<file path="config.mk">
export PLATFORM = ihp-sg13g2
export DESIGN_NAME = gpu_cmd_scheduler
export DESIGN_NICKNAME = d
export VERILOG_FILES = /design/src/rtl/gpu_cmd_scheduler.sv
export SDC_FILE = /design/constraint.sdc
export NUM_CORES = 1
export LEC_CHECK = 0
export BUFFER_PORTS_ARGS = -buffer_cell sg13g2_buf_2
export CAP_MARGIN = 20
export CORE_MARGIN = 25
export CORE_UTILIZATION = 45
export DETAILED_ROUTE_END_ITERATION = 12
export PLACE_DENSITY_LB_ADDON = 0.08
export SLEW_MARGIN = 20
export SYNTH_ARGS = -nofsm -noshare
export SYNTH_HDL_FRONTEND = slang
export SYNTH_SLANG_ARGS = --single-unit
</file>
<file path="constraint.sdc">
create_clock -name clk -period 1.1 [get_ports clk]
set_input_delay 0.22 -clock clk [delete_from_list [all_inputs] [get_ports clk]]
set_output_delay 0.22 -clock clk [all_outputs]
set_load 0.05 [all_outputs]
</file>
<file path="src/rtl/gpu_cmd_scheduler.sv">
// gpu_cmd_scheduler: buffers APB-written opcode/parameter pairs and issues them one at a
// time to gpu_decoder, holding each draw command until the line engine reports done.
module gpu_cmd_scheduler #(
    parameter int DEPTH   = 8,
    parameter int TIMEOUT = 1048575
) (
    input  logic                       clk,
    input  logic                       n_rst,
    input  logic                       cmd_valid_i,
    input  logic [3:0]                 opcode_i,
    input  logic [24:0]                parameters_i,
    input  logic                       finished_i,
    input  logic                       clear_err_i,
    output logic                       command_o,
    output logic [3:0]                 opcode_o,
    output logic [24:0]                parameters_o,
    output logic [$clog2(DEPTH+1)-1:0] count_o,
    output logic                       full_o,
    output logic                       busy_o,
    output logic                       overflow_o,
    output logic                       timeout_o
);
    localparam int AW = $clog2(DEPTH);
    localparam int CW = $clog2(DEPTH + 1);
    localparam int TW = (TIMEOUT > 1) ? $clog2(TIMEOUT) : 1;
    localparam logic [CW-1:0] FULL_COUNT = CW'(DEPTH);
    localparam logic [TW-1:0] TIMER_LAST = TW'(TIMEOUT - 1);

    typedef enum logic [1:0] {IDLE, ISSUE, WAIT_DONE} state_t;

    state_t         state_reg, state_next;
    logic [AW-1:0]  wr_ptr_reg, rd_ptr_reg;
    logic [CW-1:0]  count_reg, count_next;
    logic [TW-1:0]  timer_reg, timer_next;
    logic [3:0]     opcode_reg;
    logic [24:0]    parameters_reg;
    logic           command_reg, overflow_reg, timeout_reg;
    logic           push, pop, full, timeout_evt;

    logic [28:0]    mem [DEPTH];

    assign full = (count_reg == FULL_COUNT);
    assign push = cmd_valid_i && !full;
    assign pop  = (state_reg == IDLE) && (count_reg != '0);

    always_comb begin
        count_next = count_reg;
        case ({push, pop})
            2'b10:   count_next = count_reg + CW'(1);
            2'b01:   count_next = count_reg - CW'(1);
            default: count_next = count_reg;
        endcase
    end

    // opcode_reg already holds the command being issued, so its draw bit steers ISSUE.
    always_comb begin
        state_next  = state_reg;
        timer_next  = timer_reg;
        timeout_evt = 1'b0;
        case (state_reg)
            IDLE: begin
                if (pop) state_next = ISSUE;
            end
            ISSUE: begin
                if (opcode_reg[3]) begin
                    state_next = WAIT_DONE;
                    timer_next = '0;
                end else begin
                    state_next = IDLE;
                end
            end
            WAIT_DONE: begin
                if (finished_i) begin
                    state_next = IDLE;
                end else if (timer_reg == TIMER_LAST) begin
                    state_next  = IDLE;
                    timeout_evt = 1'b1;
                end else begin
                    timer_next = timer_reg + TW'(1);
                end
            end
            default: state_next = IDLE;
        endcase
    end

    // Storage has no reset so it maps onto block RAM; the read port is the output register.
    always_ff @(posedge clk) begin
        if (push) mem[wr_ptr_reg] <= {opcode_i, parameters_i};
    end

    always_ff @(posedge clk) begin
        if (!n_rst) begin
            state_reg      <= IDLE;
            wr_ptr_reg     <= '0;
            rd_ptr_reg     <= '0;
            count_reg      <= '0;
            timer_reg      <= '0;
            opcode_reg     <= '0;
            parameters_reg <= '0;
            command_reg    <= 1'b0;
            overflow_reg   <= 1'b0;
            timeout_reg    <= 1'b0;
        end else begin
            state_reg   <= state_next;
            count_reg   <= count_next;
            timer_reg   <= timer_next;
            command_reg <= (state_reg == ISSUE);
            if (push) wr_ptr_reg <= wr_ptr_reg + AW'(1);
            if (pop) begin
                rd_ptr_reg                     <= rd_ptr_reg + AW'(1);
                {opcode_reg, parameters_reg}   <= mem[rd_ptr_reg];
            end
            // A set event in the same cycle as a clear leaves the flag set.
            overflow_reg <= (cmd_valid_i && full) || (overflow_reg && !clear_err_i);
            timeout_reg  <= timeout_evt || (timeout_reg && !clear_err_i);
        end
    end

    assign command_o    = command_reg;
    assign opcode_o     = opcode_reg;
    assign parameters_o = parameters_reg;
    assign count_o      = count_reg;
    assign full_o       = full;
    assign busy_o       = (state_reg != IDLE) || (count_reg != '0);
    assign overflow_o   = overflow_reg;
    assign timeout_o    = timeout_reg;

endmodule

</file>
### After elaboration in Yosys (flattened, before gate mapping)

Memory sizes are Yosys's and may differ from the RTL's. A register that Yosys moved wholly into a read port is not among the register bits.
Cells that the tools add are included.

* register bits after elaboration: 35
* memories kept: 1
* RAM bits: 232
* output and inout bits: 38
* input port bits: 34
* word-level logic and storage cells: 58

Memory list
* mem: words 8, width 29, rd ports 1, clocked after memory_dff 1, wr ports 1, line 40 `logic [28:0] mem [DEPTH];`

* eq/ne operators: 11
* mux-type cells: 15
* reduce and logical (&&, ||, !) cells: 18
* $add $sub $neg: 5

Operator list (count)
* 20-bit two-way mux: 3
* 20-bit case mux with 2 select lines: 1
* 20-bit by 1-bit adder with 20-bit output (second input constant): 1
* 20-bit == test (second input constant): 1
* 2-bit two-way mux: 4
* 2-bit inequality test (second input constant): 4
* 4-bit case mux with 2 select lines: 1
* 3-bit by 1-bit adder with 3-bit output (second input constant): 2
* 2-bit case mux with 3 select lines: 1
* 2-bit nonzero test: 3
* 1-bit logical AND: 5
* 1-bit two-way mux: 5
* 4-bit by 1-bit adder with 4-bit output (second input constant): 1
* 2-bit by 1-bit == test with 1-bit output (second input constant): 2
* 2-bit == test (second input constant): 2
* 4-bit == test (second input constant): 1
* 4-bit AND reduction: 1
* 4-bit nonzero test: 1
* 4-bit by 1-bit subtractor with 4-bit output (second input constant): 1
* 1-bit zero test: 3
* 1-bit logical OR: 3
* 3-bit inequality test (second input constant): 1
* 2-bit zero test: 1
* 2-bit AND reduction: 1

### Longest topological paths before layout

* word-level depth: 5
* mapped depth: 10
* gate-level depth less buffers: 5

### Worst setup path after synthesis

Ideal clock, no wire load.

* path kind: flip-flop to flip-flop
* from: register count_reg[0] (netlist: count_o[0])
* to: memory mem[6][18]
* data arrival time: 1.314 ns
* setup time: 0.118 ns
* path slack: -0.332 ns
* clock period less this slack: 1.432 ns
* buffers on the path: 5
* cell stages (with the launch flop): 11
* data required time: 0.982 ns
* cell sequence: dfrbpq_1 > buf_16 > nor3_2 > a21oi_2 > nand2b_2 > buf_4 > or3_1 > buf_2 > buf_8 > buf_16 > mux2_1

* word-level cells in the longest chain between the ends: 5

Ends and longest elaborated chain
* start, declared: line 33 `logic [CW-1:0] count_reg, count_next;`
* start signal, assigned: line 105 `count_reg <= count_next;`
* 4-bit == test: line 42 `assign full = (count_reg == FULL_COUNT);`
* 1-bit zero test: line 43 `assign push = cmd_valid_i && !full;`
* 1-bit logical AND: line 43
* 1-bit two-way mux: line 88 `if (push) mem[wr_ptr_reg] <= {opcode_i, parameters_i};`
* 1-bit two-way mux (implied by the code): line 88
* end, declared: line 40

No other way between the ends.

### Worst setup path in the final report

* from: register count_reg[1] (netlist: count_o[1])
* to: output busy_o

* word-level cells in the longest chain between the ends: 2

Ends and longest elaborated chain
* 4-bit nonzero test: line 124 `assign busy_o = (state_reg != IDLE) || (count_reg != '0);`
* 1-bit logical OR: line 124
* end, declared: line 19 `output logic busy_o,`

No other way between the ends.

==> summary.md <==
| Metric | Value |
|---|---|
| Num Clock Sinks | 296 |
| First-pass GRT wire length | 63710 um |
| Max reg flops | 232 |
| Vias per cell | 5.533 |
| Fillers | 2599 |
| Metal4 wire length | 275 um |
| Final clock skew | 7.092 ps |
| Slowest CP cell | dfrbpq_2 |
| Final setup margin | -121.5 ps |
| GRT Max-Usage Layer | Metal2 |
| Core Footprint | 54010 sq um |
| Metal3 WL post-DR | 18980 um |
| Synth unique cells | 33 |
| GPL Wtd Cong | 0.4945 |
| GR Util Metal3 | 11.35% |
| Htree depth | 3 |
| Post-Syn Area | 24860 sq um |
| Cells after Synth | 982 |
| Max-cap violations | 0 |
| Worst hold slack | 161.3 ps |
| N_diodes | 0 |
| Pre-CTS WS | -188.3 ps |
| Final ANT Viol Nets | 0 |
| Final setup violation count | 242 |
| I/O pin total | 72 |
| Yosys warns | 1 |
| CP max stage delay | 190 ps |
| Min cycle time layout | 1221 ps |
| PwrDens | 1071 nW/um^2 |
| Die W | 285.0 um |
| Layout area overhead | 31.30% |
| Pre-antenna DRT Iters | 4 |
| Clock-pin slew reported for the worst setup and hold paths after clock tree synthesis | 30 ps |
| Dpl hpwl | 30700 um |
| Row cnt | 61 |
| Post-Route WL | 41910 um |
| Die Y-Extent | 285.0 um |
| RSZ-0062 raised after global routing | true |
| Crit. End Element | output pin |
| Residual DRC | 0 |
| Critical path buffers and inverters | 3 |
| DR iter-0 viols | 252 |
| GR Util All Layers | 6.676% |
| Sequential area share after synthesis | 58.33% |
| Tightest Hold Check Type | in2reg |
| Final Slew Violations | 0 |
| Clk buf depth | 3 |
| CP Max Fanout | 2 |
| Die area | 81250 sq um |
| Crit path arrival time | 1000 ps |
| Status | finished with violations |
| Fin crit share | 111.0% |
| Syn Area/Cell | 25.32 sq um |
| Tap cells | 0 |
| Worst setup path category | reg2out |
| DRT Metal2 WL | 22650 um |
| Largest net degree at the start of global routing | 9 |
| # port buffers | 71 |
| Clock root cell | buf_8 |
| Initial antenna violation count | 0 |
| Max VDD drop | 15380 uV |
| Post-DR wirelength/cell | 28.12 um |
| Final nets | 1523 |
| Routed vias | 8244 |
| Critical Path RT | 880 ps |
| Fmax | 818.7 MHz |
| CP dominant cell by count | buf_8 |
| Metal2 Use GR | 15.76% |
| Max-fanout violation count | 0 |
| CTS Buf Count | 46 |
| Initial Util | 46.03% |
| CTS tree | done |
| Overflow after GRT | 0 |
| Worst-skew pair later-pin latency | 300 ps |
| Final hold violations | 0 |
| Startpoint Class | flip-flop |
| Leakage | 1619 nW |
| Vias in the first global route | 8942 |
| Failing checks | negative setup slack |
| Critical-path cell list | buf_8 -> nor4_2 -> buf_2 -> nand2_2 -> buf_8 |
| Kind of cell adding the most delay to the critical path | buffers and inverters |
| Global Route Metal4 Usage | 0% |
| Yosys reg bits | 296 |
| Rel. slew slack | 90.07% |
| Tightest Pin Transition | 248.9 ps |
| Layout cell share with drive strength beyond 1 | 18.52% |
[cell families (layout without fill, tap and decap cells)]
kind of cell,Yosys count,count (layout),share of synthesized area (%)
other,1,296,0.02919
AND/OR/NAND/NOR,135,135,5.182
AO/OA/AOI/OAI,120,120,4.430
XOR/XNOR,17,17,0.9926
flip-flops,296,296,58.33
buffers and inverters,123,336,5.218
multiplexers,290,290,25.82
[worst register-to-register path, stage by stage (launching register included)]
cell and delay (ps):
dfrbpq_2 180, buf_2 80, a21oi_2 120, nand2b_2 120
nor3_2 170, buf_8 150, buf_16 90, mux2_1 160
[worst paths after layout]
| path | from | end | slack [ps] | cells past startpoint |
|---|---|---|---|---|
| max | count_o[1] | busy_o | -120 | 5 |
| min | clear_err_i | overflow_o | 160 | 4 |
| max reg2reg | count_o[3] | mem[0][16] | -80 | 7 |
| min reg2reg | state_reg[0] | command_o | 290 | 2 |
[area by class of cell]
type                    count  area [sq um]  share of cell area [%]
clock buffers              49          2027                   6.209
inverters                  14         76.20                  0.2334
multi-input cells         562          9114                   27.92
flip-flops and latches    296         14520                   44.48
tie cells                 296          2148                   6.581
repair buffers            273          4759                   14.58
[cell usage in the layout (no fill, tap or decap), types with 14 or more instances in the layout]
cell      instances
tiehi           296
dfrbpq_1        286
mux2_1          232
buf_2            91
buf_16           83
buf_1            76
o21ai_1          70
buf_8            66
mux4_1           58
a21oi_1          42
nand2b_1         30
nor2_1           22
inv_1            14
[through the flow]
stage	utilization (%)	area, sq um	cells	power (mW)	setup TNS [ps]
6_report	60.44	32640	1490	34.97	-12460
5_1_grt	60.44	32640	1490	36.21	-33770
4_1_cts	59.03	31880	1465	34.26	-17420
3_5_place_dp	53.07	28670	1392	24.89	-34630
3_3_place_gp	53.07	28670	1392	24.84	-31980
2_1_floorplan	-	27290	1277	22.77	-28360
[what timing repair did]
action / CTS / global route
hold buffers: 0 / 0
endpoints found under the setup margin: 265 / 288
pin swaps: 21 / 41
resized for setup: 87 / 58
setup buffers: 24 / 26
[cell usage after synthesis (all sizes together)]
master,count,area (sq um)
a21o,1,12.70
xor2,12,174.2
nor2,24,174.2
nand2,14,101.6
inv,14,76.20
o21ai,70,635.0
tiehi,1,7.258
or2,4,36.29
xnor2,5,72.58
dfrbpq,296,14500
mux4,58,2210
and4,3,43.55
or3,7,88.91
nand3,12,108.9
buf,109,1221
nor4,3,32.66
a22oi,2,21.70
nand4,11,119.8
a21oi,47,431.8
and3,3,38.10
nor2b,1,9.072
and2,5,45.36
mux2,232,4209
nor3,11,128.8
nand2b,33,310.3
nand3b,4,50.80
[report_power, final]
group | internal (mW) | switching (mW)
Sequential | 17.2 | 0.699
Clock | 5.86 | 3.13
Combinational | 4.60 | 3.47
[per-layer routing]
metal	share of wire (%)	vias to the layer above
Metal1	-	4544
Metal2	54	3663
Metal3	45	37
Metal4	0.66	0
Metal5	0	-
No activity file was read; power rests on OpenSTA's default activity.
